## src/rtl/hazard_ctrl_if.sv

```systemverilog
// rtl/hazard_ctrl_if.sv - pipeline hazard controller signal bundle
//
// Purpose: groups every stage-address / Tuse / Tnew input and every
// stall / forward / busy output of hazard_ctrl into one interface.
// Ports (all carried as interface signals):
//   D_a1, D_a2, D_tuse1, D_tuse2, D_md       D-stage sources and HI/LO use
//   E_a1, E_a2                               E-stage sources
//   E_a3, M_a3, W_a3, E_tnew, M_tnew         destinations and their Tnew
//   E_md_start, E_md_div                     mult/div issue in E
//   stall, F_en, D_en, E_clr                 pipeline freeze controls
//   D_fwd1, D_fwd2, E_fwd1, E_fwd2           operand source selects
//   md_busy, stall_cnt                       HI/LO busy, stalled-cycle count
// Modports: master drives the pipeline side, slave is the controller.
interface hazard_ctrl_if #(
    parameter int AW = 5,
    parameter int TW = 2,
    parameter int CW = 16
);
    logic [AW-1:0] D_a1;
    logic [AW-1:0] D_a2;
    logic [TW-1:0] D_tuse1;
    logic [TW-1:0] D_tuse2;
    logic          D_md;
    logic [AW-1:0] E_a1;
    logic [AW-1:0] E_a2;
    logic [AW-1:0] E_a3;
    logic [AW-1:0] M_a3;
    logic [AW-1:0] W_a3;
    logic [TW-1:0] E_tnew;
    logic [TW-1:0] M_tnew;
    logic          E_md_start;
    logic          E_md_div;
    logic          stall;
    logic          F_en;
    logic          D_en;
    logic          E_clr;
    logic [1:0]    D_fwd1;
    logic [1:0]    D_fwd2;
    logic [1:0]    E_fwd1;
    logic [1:0]    E_fwd2;
    logic          md_busy;
    logic [CW-1:0] stall_cnt;

    modport master (
        output D_a1, D_a2, D_tuse1, D_tuse2, D_md,
        output E_a1, E_a2, E_a3, M_a3, W_a3, E_tnew, M_tnew,
        output E_md_start, E_md_div,
        input  stall, F_en, D_en, E_clr,
        input  D_fwd1, D_fwd2, E_fwd1, E_fwd2,
        input  md_busy, stall_cnt
    );

    modport slave (
        input  D_a1, D_a2, D_tuse1, D_tuse2, D_md,
        input  E_a1, E_a2, E_a3, M_a3, W_a3, E_tnew, M_tnew,
        input  E_md_start, E_md_div,
        output stall, F_en, D_en, E_clr,
        output D_fwd1, D_fwd2, E_fwd1, E_fwd2,
        output md_busy, stall_cnt
    );
endinterface

```

## src/rtl/hazard_ctrl.sv

```systemverilog
// rtl/hazard_ctrl.sv - 5-stage pipeline stall/forward controller with HI/LO busy tracking
//
// Purpose: raises a combinational stall when a D-stage source needs a value
// sooner than the E or M producer can supply it (Tuse < Tnew), or when D
// touches HI/LO while the mult/div unit is busy. Picks forwarding sources
// for D (E > M > W > regfile) and E (M > W > pipe reg) operands, tracks
// mult/div busy cycles and counts stalled cycles (saturating).
// Ports:
//   clk    rising-edge clock
//   reset  synchronous, active-high
//   bus    hazard_ctrl_if.slave, see rtl/hazard_ctrl_if.sv
module hazard_ctrl #(
    parameter int AW       = 5,
    parameter int TW       = 2,
    parameter int MULT_CYC = 5,
    parameter int DIV_CYC  = 10,
    parameter int CW       = 16
) (
    input  logic           clk,
    input  logic           reset,
    hazard_ctrl_if.slave   bus
);

    localparam logic [AW-1:0] ZERO_A = '0;
    localparam logic [TW-1:0] ZERO_T = '0;

    logic [7:0]    r_busy_cnt;
    logic [CW-1:0] r_stall_cnt;

    logic w_e_haz1, w_e_haz2, w_m_haz1, w_m_haz2, w_md_haz;
    logic w_stall, w_md_busy;

    // A producer that will still be Tnew cycles away when D needs the value
    // (Tuse) cannot be bypassed in time; register 0 is never a real producer.
    assign w_e_haz1 = (bus.D_a1 == bus.E_a3) && (bus.E_a3 != ZERO_A) && (bus.D_tuse1 < bus.E_tnew);
    assign w_e_haz2 = (bus.D_a2 == bus.E_a3) && (bus.E_a3 != ZERO_A) && (bus.D_tuse2 < bus.E_tnew);
    assign w_m_haz1 = (bus.D_a1 == bus.M_a3) && (bus.M_a3 != ZERO_A) && (bus.D_tuse1 < bus.M_tnew);
    assign w_m_haz2 = (bus.D_a2 == bus.M_a3) && (bus.M_a3 != ZERO_A) && (bus.D_tuse2 < bus.M_tnew);

    // The issuing cycle counts as busy so a HI/LO reader right behind the
    // mult/div stalls before the counter has been loaded.
    assign w_md_busy = (r_busy_cnt != 8'd0) || bus.E_md_start;
    assign w_md_haz  = bus.D_md && w_md_busy;

    assign w_stall = w_e_haz1 | w_e_haz2 | w_m_haz1 | w_m_haz2 | w_md_haz;

    // D operand: only a value already produced (Tnew == 0) may be forwarded;
    // a not-yet-ready nearer stage falls through to the next older one.
    function automatic logic [1:0] sel_d(input logic [AW-1:0] a);
        if ((a == bus.E_a3) && (bus.E_a3 != ZERO_A) && (bus.E_tnew == ZERO_T))
            sel_d = 2'd1;
        else if ((a == bus.M_a3) && (bus.M_a3 != ZERO_A) && (bus.M_tnew == ZERO_T))
            sel_d = 2'd2;
        else if ((a == bus.W_a3) && (bus.W_a3 != ZERO_A))
            sel_d = 2'd3;
        else
            sel_d = 2'd0;
    endfunction

    function automatic logic [1:0] sel_e(input logic [AW-1:0] a);
        if ((a == bus.M_a3) && (bus.M_a3 != ZERO_A) && (bus.M_tnew == ZERO_T))
            sel_e = 2'd2;
        else if ((a == bus.W_a3) && (bus.W_a3 != ZERO_A))
            sel_e = 2'd3;
        else
            sel_e = 2'd0;
    endfunction

    assign bus.D_fwd1    = sel_d(bus.D_a1);
    assign bus.D_fwd2    = sel_d(bus.D_a2);
    assign bus.E_fwd1    = sel_e(bus.E_a1);
    assign bus.E_fwd2    = sel_e(bus.E_a2);
    assign bus.stall     = w_stall;
    assign bus.F_en      = ~w_stall;
    assign bus.D_en      = ~w_stall;
    assign bus.E_clr     = w_stall;
    assign bus.md_busy   = w_md_busy;
    assign bus.stall_cnt = r_stall_cnt;

    // A new start always reloads, even over a running operation.
    always_ff @(posedge clk) begin
        if (reset) begin
            r_busy_cnt <= 8'd0;
        end else if (bus.E_md_start) begin
            r_busy_cnt <= bus.E_md_div ? 8'(DIV_CYC) : 8'(MULT_CYC);
        end else if (r_busy_cnt != 8'd0) begin
            r_busy_cnt <= r_busy_cnt - 8'd1;
        end
    end

    always_ff @(posedge clk) begin
        if (reset) begin
            r_stall_cnt <= '0;
        end else if (w_stall && (r_stall_cnt != {CW{1'b1}})) begin
            r_stall_cnt <= r_stall_cnt + 1'b1;
        end
    end

endmodule

```

## src/flat_wrapper.sv

```systemverilog
// flat-port wrapper written by rule: the top's interface ports become plain ports
module hazard_ctrl_flat 
#(
    parameter int AW       = 5,
    parameter int TW       = 2,
    parameter int MULT_CYC = 5,
    parameter int DIV_CYC  = 10,
    parameter int CW       = 16
)
  (clk, reset, bus_D_a1, bus_D_a2, bus_D_tuse1, bus_D_tuse2, bus_D_md, bus_E_a1, bus_E_a2, bus_E_a3, bus_M_a3, bus_W_a3, bus_E_tnew, bus_M_tnew, bus_E_md_start, bus_E_md_div, bus_stall, bus_F_en, bus_D_en, bus_E_clr, bus_D_fwd1, bus_D_fwd2, bus_E_fwd1, bus_E_fwd2, bus_md_busy, bus_stall_cnt);
  hazard_ctrl_if #(.AW(AW), .TW(TW), .CW(CW)) bus_i ();
  input  logic clk;
  input  logic reset;
  input wire logic [$bits(bus_i.D_a1)-1:0] bus_D_a1;
  input wire logic [$bits(bus_i.D_a2)-1:0] bus_D_a2;
  input wire logic [$bits(bus_i.D_tuse1)-1:0] bus_D_tuse1;
  input wire logic [$bits(bus_i.D_tuse2)-1:0] bus_D_tuse2;
  input wire logic [$bits(bus_i.D_md)-1:0] bus_D_md;
  input wire logic [$bits(bus_i.E_a1)-1:0] bus_E_a1;
  input wire logic [$bits(bus_i.E_a2)-1:0] bus_E_a2;
  input wire logic [$bits(bus_i.E_a3)-1:0] bus_E_a3;
  input wire logic [$bits(bus_i.M_a3)-1:0] bus_M_a3;
  input wire logic [$bits(bus_i.W_a3)-1:0] bus_W_a3;
  input wire logic [$bits(bus_i.E_tnew)-1:0] bus_E_tnew;
  input wire logic [$bits(bus_i.M_tnew)-1:0] bus_M_tnew;
  input wire logic [$bits(bus_i.E_md_start)-1:0] bus_E_md_start;
  input wire logic [$bits(bus_i.E_md_div)-1:0] bus_E_md_div;
  output wire logic [$bits(bus_i.stall)-1:0] bus_stall;
  output wire logic [$bits(bus_i.F_en)-1:0] bus_F_en;
  output wire logic [$bits(bus_i.D_en)-1:0] bus_D_en;
  output wire logic [$bits(bus_i.E_clr)-1:0] bus_E_clr;
  output wire logic [$bits(bus_i.D_fwd1)-1:0] bus_D_fwd1;
  output wire logic [$bits(bus_i.D_fwd2)-1:0] bus_D_fwd2;
  output wire logic [$bits(bus_i.E_fwd1)-1:0] bus_E_fwd1;
  output wire logic [$bits(bus_i.E_fwd2)-1:0] bus_E_fwd2;
  output wire logic [$bits(bus_i.md_busy)-1:0] bus_md_busy;
  output wire logic [$bits(bus_i.stall_cnt)-1:0] bus_stall_cnt;
  assign bus_i.D_a1 = bus_D_a1;
  assign bus_i.D_a2 = bus_D_a2;
  assign bus_i.D_tuse1 = bus_D_tuse1;
  assign bus_i.D_tuse2 = bus_D_tuse2;
  assign bus_i.D_md = bus_D_md;
  assign bus_i.E_a1 = bus_E_a1;
  assign bus_i.E_a2 = bus_E_a2;
  assign bus_i.E_a3 = bus_E_a3;
  assign bus_i.M_a3 = bus_M_a3;
  assign bus_i.W_a3 = bus_W_a3;
  assign bus_i.E_tnew = bus_E_tnew;
  assign bus_i.M_tnew = bus_M_tnew;
  assign bus_i.E_md_start = bus_E_md_start;
  assign bus_i.E_md_div = bus_E_md_div;
  assign bus_stall = bus_i.stall;
  assign bus_F_en = bus_i.F_en;
  assign bus_D_en = bus_i.D_en;
  assign bus_E_clr = bus_i.E_clr;
  assign bus_D_fwd1 = bus_i.D_fwd1;
  assign bus_D_fwd2 = bus_i.D_fwd2;
  assign bus_E_fwd1 = bus_i.E_fwd1;
  assign bus_E_fwd2 = bus_i.E_fwd2;
  assign bus_md_busy = bus_i.md_busy;
  assign bus_stall_cnt = bus_i.stall_cnt;
  hazard_ctrl #(.AW(AW), .TW(TW), .MULT_CYC(MULT_CYC), .DIV_CYC(DIV_CYC), .CW(CW)) u_core (.clk(clk), .reset(reset), .bus(bus_i));
endmodule
```

## config.mk

```make
export PLATFORM = asap7
export DESIGN_NAME = hazard_ctrl_flat
export DESIGN_NICKNAME = d
export VERILOG_FILES = /design/src/rtl/hazard_ctrl_if.sv /design/src/rtl/hazard_ctrl.sv /design/src/flat_wrapper.sv
export SDC_FILE = /design/constraint.sdc
export NUM_CORES = 1
export LEC_CHECK = 0
export ABC_AREA = 1
export BUFFER_PORTS_ARGS = -buffer_cell BUFx3_ASAP7_75t_R
export CELL_PAD_IN_SITES_DETAIL_PLACEMENT = 0
export CELL_PAD_IN_SITES_GLOBAL_PLACEMENT = 1
export CORE_AREA = 1 1 12.2 12.4
export CORNER = BC
export DETAILED_ROUTE_END_ITERATION = 8
export DIE_AREA = 0 0 13.2 13.4
export GPL_TIMING_DRIVEN = 0
export PLACE_DENSITY_LB_ADDON = 0.1
export SETUP_SLACK_MARGIN = 5.0
export SYNTH_ARGS = -nofsm -noshare
export SYNTH_HDL_FRONTEND = slang
export SYNTH_SLANG_ARGS = --single-unit
```

## constraint.sdc

```tcl
# times in ps, capacitances in fF
create_clock -name clk -period 330 [get_ports clk]
set_clock_uncertainty 20 [all_clocks]
set_input_delay 16.5 -clock clk [delete_from_list [all_inputs] [get_ports clk]]
set_output_delay 16.5 -clock clk [all_outputs]
set_load 1 [all_outputs]
```

==> results of run 1 <==
[critical path: stages, from the launching register on]
cell and delay [ps]:
DFFHQNx2 52, NAND3x1 18, NOR2x1 16, AND2x2 23, NAND2x1 12, NOR2x1 19, AOI21x1 17, NOR2x1 14
BUFx3 25, BUFx2 19, BUFx3 12
[cells in the final DEF (no fill, tap or decap)]
cell type / count
AND2x2: 6
XNOR2x2: 31
AOI21x1: 19
NOR3x1: 5
DFFHQNx1: 23
OAI21x1: 21
NOR2x1: 52
AND4x1: 2
MAJx2: 7
OR2x2: 3
DFFHQNx2: 1
NAND3x2: 2
OA211x2: 1
AO21x1: 4
OA21x2: 1
BUFx3: 71
INVx2: 4
XOR2x2: 42
BUFx6f: 1
BUFx2: 18
NOR2x2: 2
AND3x1: 14
NOR3x2: 2
INVx1: 47
NAND2x1: 45
NAND3x1: 7
AND5x1: 1
AO32x1: 1
BUFx4: 3
OR5x1: 5
OR4x1: 1
[sequential cells by signal, indices dropped and copies added (netlist names)]
| signal | flops |
|---|---|
| u_core.r_busy_cnt | 8 |
| u_core.bus.stall_cnt | 16 |
[kinds of logic (layout without fill, tap and decap cells)]
group | after synthesis | in the layout | synth area share (%)
DFF | 24 | 24 | 16.3
buffers and inverters | 62 | 144 | 7.35
AOI/OAI and AO/OA | 47 | 47 | 12.4
xor gates and xnor gates | 73 | 73 | 27.2
adders and majority gates | 7 | 7 | 2.13
and+or+nand+nor | 147 | 147 | 34.6
[layout make-up]
class	instances	area (sq um)
inverter	51	2.29
timing repair buffer	79	6.78
multi-input combinational	274	32.9
sequential	24	7.01
fill	680	70.6
tap	82	2.39
buffer	11	0.889
clock buffer	3	0.306
[worst min-delay path by stage]
stage,startpoint,endpoint
floorplan,reset,u_core.r_busy_cnt[4]$_SDFFE_PP0P_
global placement,reset,u_core.r_busy_cnt[4]$_SDFFE_PP0P_
detailed placement,reset,u_core.r_busy_cnt[4]$_SDFFE_PP0P_
CTS,reset,u_core.bus.stall_cnt[0]$_SDFFE_PP0P_
global route,reset,u_core.bus.stall_cnt[0]$_SDFFE_PP0P_
finish,reset,u_core.bus.stall_cnt[0]$_SDFFE_PP0P_
[repair_timing]
action,4_1_cts,5_1_grt
hold buffers,9,0
resized for setup,0,2
setup buffers,0,0
endpoints found under the hold margin,24,0
endpoints found under the setup margin,0,1
[through the flow]
step,cell area [sq um],cells,total power (W),util (%)
2_1_floorplan,43.0,360,0.000290,-
3_3_place_gp,51.5,512,0.000341,41.9
3_5_place_dp,51.5,512,0.000342,41.9
4_1_cts,52.5,524,0.000399,42.6
5_1_grt,52.5,524,0.000411,42.7
6_report,52.5,524,0.000395,42.7
[routing by layer]
layer  track usage, %  vias up
M1                  -     1289
M2               12.6     1539
M3               14.0      102
M4               1.85       33
M5               1.71        0
M6                  0        0
M7                  0        -
[Yosys cell counts (all sizes together) (5+ instances only)]
master  count  area share (%)
NOR2       54              11
INV        51             5.3
NAND2      45             9.1
XOR2       42              16
XNOR2      31              12
DFFHQN     24              16
OAI21      21             5.7
AOI21      19             5.2
AND3       14             2.8
BUF        11             2.0
NAND3       9             4.0
MAJ         7             2.1
NOR3        7             3.2
AND2        6             1.2
OR5         5             1.4
[power by group]
group          internal (W)  switching, W
registers          0.000121    0.00000821
logic              0.000111     0.0000981
clock network     0.0000221     0.0000344
==> results.json, run 1 <==
{
  "tns_ps": 0,
  "hpwlAfterDp_um": 749,
  "dieWidth_um": 13.2,
  "path_max_fanout": 11,
  "endpoint_kind": "output port",
  "finalWorstSetupSlack_ps": 22.2,
  "relSlewSlack_pct": 75.0,
  "cts.path.max_buffers": 2,
  "cts_tree": "built",
  "die_h_um": 13.4,
  "yosys.cell_types.count": 28,
  "avgSynthCellArea_sq_um": 0.120,
  "highest_layer": "M5",
  "holdPathStages": 4,
  "core_sq_um": 123,
  "layout.nets": 492,
  "start_util_pct": 34.9,
  "min_period_ps": 308,
  "r2r-end": "u_core.bus.stall_cnt[6]$_SDFFE_PP0P_",
  "fp-row-count": 41,
  "yosysSeqAreaShare_pct": 16.3,
  "n_antenna_cell": 0,
  "async_flop_share_pct": 0,
  "overflow": 0,
  "dr_wl_m3_um": 455,
  "synth_fp_nets": 408,
  "tightest_slew_ps": 79.9,
  "drt_pass1_iterations": 2,
  "drv_slew": 0,
  "leakage_nw": 35.9,
  "r2r_start": "u_core.bus.stall_cnt[0]$_SDFFE_PP0P_",
  "outcome": "completed",
  "cts_root_buffer": "BUFx4",
  "r2r_cells": 9,
  "drtAntennaViolNets": 0,
  "wl_m4_um": 54,
  "ff2ff_setup_slack_ps": 51,
  "synthCells": 360,
  "clk_pin_slew_worst_paths_ps": 20,
  "hold_ws_ps": 0.508,
  "h-tree-depth": 1,
  "viasPerCell": 5.65,
  "routed_wl_um": 876,
  "grt_max_degree": 13,
  "arrival_ps": 271,
  "crit_type": "flip-flop to output port",
  "min_path_type": "input pin to flip-flop",
  "area_growth_pct": 22.1,
  "crit_path_start_kind": "flip-flop",
  "grt_usage_pct": 6.27,
  "hold_viol": 0,
  "gp_congestion": 0.499,
  "peakVddDrop_v": 0.00397,
  "portBuffers": 70,
  "drt-m2-wl_um": 338,
  "detail_route.wl_per_cell_um": 1.67,
  "cp-startpoint": "u_core.r_busy_cnt[0]$_SDFFE_PP0P_",
  "max_freq_ghz": 3.25,
  "first_global_vias": 3097,
  "yosysWarningCount": 1,
  "insertion_delay_ps": 41,
  "crit_end": "bus_F_en",
  "synth_ff_type": "DFFHQNx1",
  "p_per_area_nw_per_um2": 7520,
  "pre_cts_ws_ps": 45.4,
  "ys_ff_latch": 24,
  "drt_iter0_markers": 20,
  "vias": 2963,
  "rsz0062_at_grt": "no",
  "io_pins": 77,
  "drive_gt1_share_pct": 44.1,
  "cts.sinks": 24,
  "cts_buffers": 3,
  "fin_crit_sh_pct": 93.3,
  "max-cap-violations": 0,
  "final-setup-viol-count": 0,
  "die_area_sq_um": 177,
  "drcViolationCount": 0,
  "grt_pass1_wl_um": 1440,
  "required_ps": 294,
  "syn-cell-area_sq_um": 43.0
}
Note: power is estimated with default switching activity, not from simulation.
==> inputs of run 2 (changes only) <==
- MAX_ROUTING_LAYER: not set -> M5
==> run 2 against run 1 <==
Compared with the run above:
- the flow now finishes with violations (negative hold slack)
- setup slack better by 0.96 ps
- combinational power about the same
- core utilization stayed put
- first-iteration DRC count is the same
- final cell count is the same
- non-clock buffer count did not move
- count of clock-buffer cells in the layout did not move
==> results.json, run 2 (synthesis gave the netlist of run 1 again) <==
{
  "detail_route.wl_per_cell_um": 1.67,
  "routed_wl_um": 877,
  "crit_chain": "NAND3x1 -> NOR2x1 -> AND2x2 -> NAND2x1 -> NOR2x1 -> AOI21x1 -> NOR2x1 -> BUFx3 -> BUFx2 -> BUFx3",
  "r2r-end": "u_core.bus.stall_cnt[4]$_SDFFE_PP0P_",
  "crit_path_start_kind": "flip-flop",
  "cts_buffers": 3,
  "r2r_start": "u_core.bus.stall_cnt[0]$_SDFFE_PP0P_",
  "h-tree-depth": 1,
  "overflow": 0,
  "fin_crit_sh_pct": 93.0,
  "peakVddDrop_v": 0.00396,
  "first_global_vias": 3082,
  "clk_pin_slew_worst_paths_ps": 20,
  "area_growth_pct": 22.1,
  "wl_m4_um": 38,
  "relSlewSlack_pct": 74.8,
  "drt_pass1_iterations": 2,
  "switching_power_w": 0.000141,
  "pre_cts_ws_ps": 45.2,
  "crit_type": "flip-flop to output port",
  "min_from": "reset",
  "min_to": "u_core.bus.stall_cnt[9]$_SDFFE_PP0P_",
  "slowest_stage": "DFFHQNx2",
  "min_period_ps": 307,
  "switching_share_pct": 35.6,
  "hpwlAfterDp_um": 749,
  "multi_input_area_sq_um": 32.9,
  "p_comb_share_pct": 52.9,
  "vias": 2985,
  "dieWidth_um": 13.2,
  "failed_checks": "negative hold slack",
  "required_ps": 294,
  "cp_common_cell": "NOR2x1",
  "cts.sinks": 24,
  "fillCellCount": 680,
  "highest_layer": "M5",
  "drtAntennaViolNets": 0,
  "grt_max_degree": 13,
  "slowest_delay_ps": 52,
  "cp_num_cells": 10,
  "insertion_delay_ps": 41,
  "max-cap-violations": 0,
  "start_util_pct": 34.9,
  "hold_ws_ps": -0.177,
  "drive_gt1_share_pct": 44.1,
  "arrival_ps": 270,
  "core_sq_um": 123,
  "n_antenna_cell": 0,
  "holdPathStages": 4,
  "largest_reg_flops": 16,
  "dr_wl_m3_um": 455,
  "gp_congestion": 0.530,
  "die_h_um": 13.4,
  "path_max_fanout": 11,
  "cts_root_buffer": "BUFx4",
  "drcViolationCount": 0,
  "leakage_nw": 35.9,
  "drv_slew": 0,
  "p_per_area_nw_per_um2": 7520,
  "endpoint_kind": "output port",
  "seqCellArea_sq_um": 7.01,
  "tns_ps": 0,
  "layout.nets": 492,
  "power_frac_seq_pct": 32.7,
  "ff2ff_setup_slack_ps": 50,
  "io_pins": 77,
  "grt_pass1_wl_um": 1440,
  "grt_usage_pct": 8.18,
  "r2r_cells": 9,
  "drt-m2-wl_um": 356,
  "final_cell_mix": "BUFx3, NOR2x1, INVx1, NAND2x1, XOR2x2",
  "die_area_sq_um": 177,
  "cts_tree": "built",
  "portBuffers": 70,
  "final_common_cell": "BUFx3",
  "cpLargestDelayFamily": "simple AND/OR/NAND/NOR gates",
  "min_path_type": "input pin to flip-flop",
  "postCtsSetupBuffers": 0,
  "hold_viol": 3,
  "final-setup-viol-count": 0,
  "max_freq_ghz": 3.26,
  "fp-row-count": 41,
  "rsz0062_at_grt": "no",
  "drt_iter0_markers": 20,
  "viasPerCell": 5.70,
  "finalWorstSetupSlack_ps": 23.1,
  "cts.path.max_buffers": 2,
  "outcome": "finished with violations",
  "clockPowerShare_pct": 14.3,
  "tightest_slew_ps": 80.5,
  "intPower_w": 0.000254,
  "crit_buf_inv": 3
}
[run 2: cell counts in the layout (fill, tap and decap cells not counted)]
No cell type changed its count.
[run 2: how the worst max path moves through the flow]
stage                     slack (ps)                              endpoint                                 start
after floorplan                   67  u_core.bus.stall_cnt[4]$_SDFFE_PP0P_  u_core.bus.stall_cnt[0]$_SDFFE_PP0P_
after global placement            45  u_core.bus.stall_cnt[4]$_SDFFE_PP0P_  u_core.bus.stall_cnt[0]$_SDFFE_PP0P_
after detailed placement          45  u_core.bus.stall_cnt[4]$_SDFFE_PP0P_  u_core.bus.stall_cnt[0]$_SDFFE_PP0P_
after CTS                         13                              bus_F_en     u_core.r_busy_cnt[0]$_SDFFE_PP0P_
after global routing              12                              bus_F_en     u_core.r_busy_cnt[1]$_SDFFE_PP0P_
final                             23                              bus_F_en     u_core.r_busy_cnt[0]$_SDFFE_PP0P_
[run 2: layer usage]
metal	track usage, %	up-vias
M7	-	-
M6	-	0
M5	1.64	0
M4	1.29	33
M3	14.1	102
M2	13.2	1561
M1	-	1289
[run 2: through the flow]
step           area (sq um)  util, %  instances  hold slack, ps  total power [W]
6_report               52.5     42.7        524          -0.177         0.000395
5_1_grt                52.5     42.7        524            1.82         0.000411
4_1_cts                52.5     42.6        524           0.551         0.000399
3_5_place_dp           51.5     41.9        512            25.6         0.000342
3_3_place_gp           51.5     41.9        512            25.4         0.000341
2_1_floorplan          43.0        -        360            8.75         0.000290
[run 2: power by group through the flow]
stage                     sequential, W   clock, W  combinational [W]
after floorplan                0.000133          0           0.000157
after global placement         0.000134          0           0.000207
after detailed placement       0.000134          0           0.000209
after CTS                      0.000129  0.0000582           0.000212
after global routing           0.000130  0.0000618           0.000219
final                          0.000129  0.0000566           0.000209
[run 2: repair_timing]
| item | in CTS | in global routing |
|---|---|---|
| gates resized for setup | 0 | 2 |
| endpoints found under the setup margin | 0 | 1 |
| hold buffers | 9 | 0 |
| hold endpoints to repair | 24 | 0 |
[run 2: cell type report]
cell class,instances,share of cell area [%]
flip-flops and latches,24,13.3
repair buffers,79,12.9
clock buffers,3,0.583
well taps,82,4.55
plain buffers,11,1.69
inverters,51,4.36
multi-input cells,274,62.6
[run 2: worst min-delay path, cell delays in order]
cell     delay [ps]
BUFx2            10
BUFx3            12
BUFx2            24
AOI21x1           9
==> inputs of run 3 (changes only) <==
- SETUP_SLACK_MARGIN: 5.0 -> 40.0
==> run 3 against run 2 <==
Compared with the run above:
- clock power is 2% higher
- largest cell class unchanged
- cell area is 1.8% higher
- critical path depth unchanged
- core utilization is 0.76 points higher
- first-iteration DRC count increased by 25%
- sequential cell count did not move
- combinational power rose by 7%
- hold slack lost 0.21 ps
- fmax is 9.1% higher
- sequential share of layout area shrank 0.26 points
- the run still ends with negative hold slack unresolved
==> results.json, run 3 (synthesis gave the netlist of run 1 again) <==
{
  "die_h_um": 13.4,
  "min_period_ps": 281,
  "grt_usage_pct": 8.22,
  "layout.nets": 502,
  "final-setup-viol-count": 0,
  "drv_slew": 0,
  "r2r-end": "u_core.bus.stall_cnt[4]$_SDFFE_PP0P_",
  "drive_gt1_share_pct": 45.4,
  "cts.sinks": 24,
  "arrival_ps": 245,
  "rsz0062_at_grt": "yes",
  "largest_reg_flops": 16,
  "crit_path_start_kind": "flip-flop",
  "clk_pin_slew_worst_paths_ps": 21,
  "cts_buffers": 3,
  "viasPerCell": 5.66,
  "fin_crit_sh_pct": 85.2,
  "final_common_cell": "BUFx3",
  "slowest_delay_ps": 44,
  "outcome": "finished with violations",
  "peakVddDrop_v": 0.00407,
  "final_area_sq_um": 53.5,
  "utilization_pct": 43.4,
  "drt_iter0_markers": 25,
  "vias": 3023,
  "p_comb_share_pct": 54.5,
  "portBuffers": 70,
  "fillCellCount": 683,
  "core_sq_um": 123,
  "crit_chain": "NAND3x1 -> NOR2x1 -> AND2x2 -> NAND2x1 -> NOR2x1 -> AOI21x1 -> NOR2x1 -> BUFx6f -> BUFx2 -> BUFx3",
  "leakage_nw": 36.7,
  "switching_share_pct": 35.4,
  "n_antenna_cell": 0,
  "hold_viol": 4,
  "endpoint_kind": "output port",
  "cts_root_buffer": "BUFx4",
  "drtAntennaViolNets": 0,
  "area_growth_pct": 24.3,
  "crit_type": "flip-flop to output port",
  "hpwlAfterDp_um": 749,
  "cp_common_cell": "NOR2x1",
  "dr_wl_m3_um": 461,
  "hold_ws_ps": -0.382,
  "finalWorstSetupSlack_ps": 48.7,
  "h-tree-depth": 1,
  "required_ps": 294,
  "drt-m2-wl_um": 360,
  "pre_cts_ws_ps": 45.2,
  "max-cap-violations": 0,
  "routed_wl_um": 886,
  "cts_tree": "built",
  "placed_area_sq_um": 51.5,
  "min_path_type": "input pin to flip-flop",
  "intPower_w": 0.000265,
  "io_pins": 77,
  "slowest_stage": "DFFHQNx1",
  "first_global_vias": 3104,
  "relSlewSlack_pct": 74.5,
  "r2r_start": "u_core.bus.stall_cnt[0]$_SDFFE_PP0P_",
  "start_util_pct": 34.9,
  "drcViolationCount": 0,
  "holdPathStages": 4,
  "insertion_delay_ps": 41,
  "overflow": 0,
  "grt_pass1_wl_um": 1450,
  "tightest_slew_ps": 81.6,
  "min_from": "reset",
  "p_per_area_nw_per_um2": 7660,
  "power_frac_seq_pct": 31.4,
  "failed_checks": "negative hold slack",
  "min_to": "u_core.bus.stall_cnt[9]$_SDFFE_PP0P_",
  "ff2ff_setup_slack_ps": 68,
  "max_freq_ghz": 3.55,
  "wl_m4_um": 37,
  "final_cell_mix": "BUFx3, NOR2x1, INVx1, NAND2x1, XOR2x2",
  "r2r_cells": 9,
  "switching_power_w": 0.000145,
  "die_area_sq_um": 177,
  "drt_pass1_iterations": 2,
  "p_total_w": 0.000409,
  "grt_max_degree": 13,
  "tns_ps": 0,
  "gp_congestion": 0.530,
  "path_max_fanout": 5,
  "detail_route.wl_per_cell_um": 1.66,
  "cts.path.max_buffers": 2,
  "fp-row-count": 41,
  "dieWidth_um": 13.2,
  "clockPowerShare_pct": 14.1
}
==> run 3: cell types whose count changed in the layout (fill, tap and decap cells not counted) <==
cell,delta
DFFHQNx1,+1
INVx1,-1
BUFx3,+9
INVx2,+1
BUFx6f,+1
DFFHQNx2,-1
==> run 3: through the flow <==
stage,hold WS (ps),std cells
2_1_floorplan,8.75,360
3_3_place_gp,25.4,512
3_5_place_dp,25.6,512
4_1_cts,0.551,527
5_1_grt,1.82,534
6_report,-0.382,534
==> run 3: layout make-up <==
class,count,area (sq um),share of cell area [%]
sequential,24,7.00,13.1
inverter,51,2.30,4.31
multi-input combinational,274,32.9,61.5
clock buffer,3,0.306,0.573
timing repair buffer,89,7.65,14.3
buffer,11,0.948,1.77
tap,82,2.39,4.47
==> run 3: how the worst max path moves through the flow <==
stage | from | to | cells past startpoint
CTS | u_core.r_busy_cnt[2]$_SDFFE_PP0P_ | bus_F_en | 10
global placement | u_core.bus.stall_cnt[0]$_SDFFE_PP0P_ | u_core.bus.stall_cnt[4]$_SDFFE_PP0P_ | 9
detailed placement | u_core.bus.stall_cnt[0]$_SDFFE_PP0P_ | u_core.bus.stall_cnt[4]$_SDFFE_PP0P_ | 9
finish | u_core.r_busy_cnt[1]$_SDFFE_PP0P_ | bus_F_en | 10
global route | u_core.r_busy_cnt[1]$_SDFFE_PP0P_ | bus_F_en | 10
floorplan | u_core.bus.stall_cnt[0]$_SDFFE_PP0P_ | u_core.bus.stall_cnt[4]$_SDFFE_PP0P_ | 9
==> run 3: timing repair <==
action                                  in CTS  in global routing
endpoints found under the hold margin       24                  0
hold buffers                                 9                  0
endpoints found under the setup margin       3                 12
resized for setup                            3                  1
setup buffers                                3                  7
pin swaps                                    1                  3
==> run 3: metal layers <==
| metal | global-route usage (%) | part of all wire (%) |
|---|---|---|
| M2 | 13.3 | 41 |
| M5 | 1.64 | 2.9 |
| M6 | - | 0 |
| M4 | 1.29 | 4.2 |
| M3 | 14.2 | 52 |
| M7 | - | 0 |
==> run 3: power by group through the flow <==
stage,Sequential (W),Combinational (W),Clock (W)
detailed placement,0.000134,0.000209,0
floorplan,0.000133,0.000157,0
global placement,0.000134,0.000207,0
finish,0.000128,0.000223,0.0000576
CTS,0.000129,0.000217,0.0000582
global route,0.000129,0.000233,0.0000616
==> run 3: critical path, delay by kind of cell (launching register included) <==
| family | cells | cell delay (ps) |
|---|---|---|
| AND/OR/NAND/NOR | 6 | 101 |
| AO/OA/AOI/OAI | 1 | 15 |
| buffers and inverters | 3 | 43 |
| flip-flops | 1 | 44 |
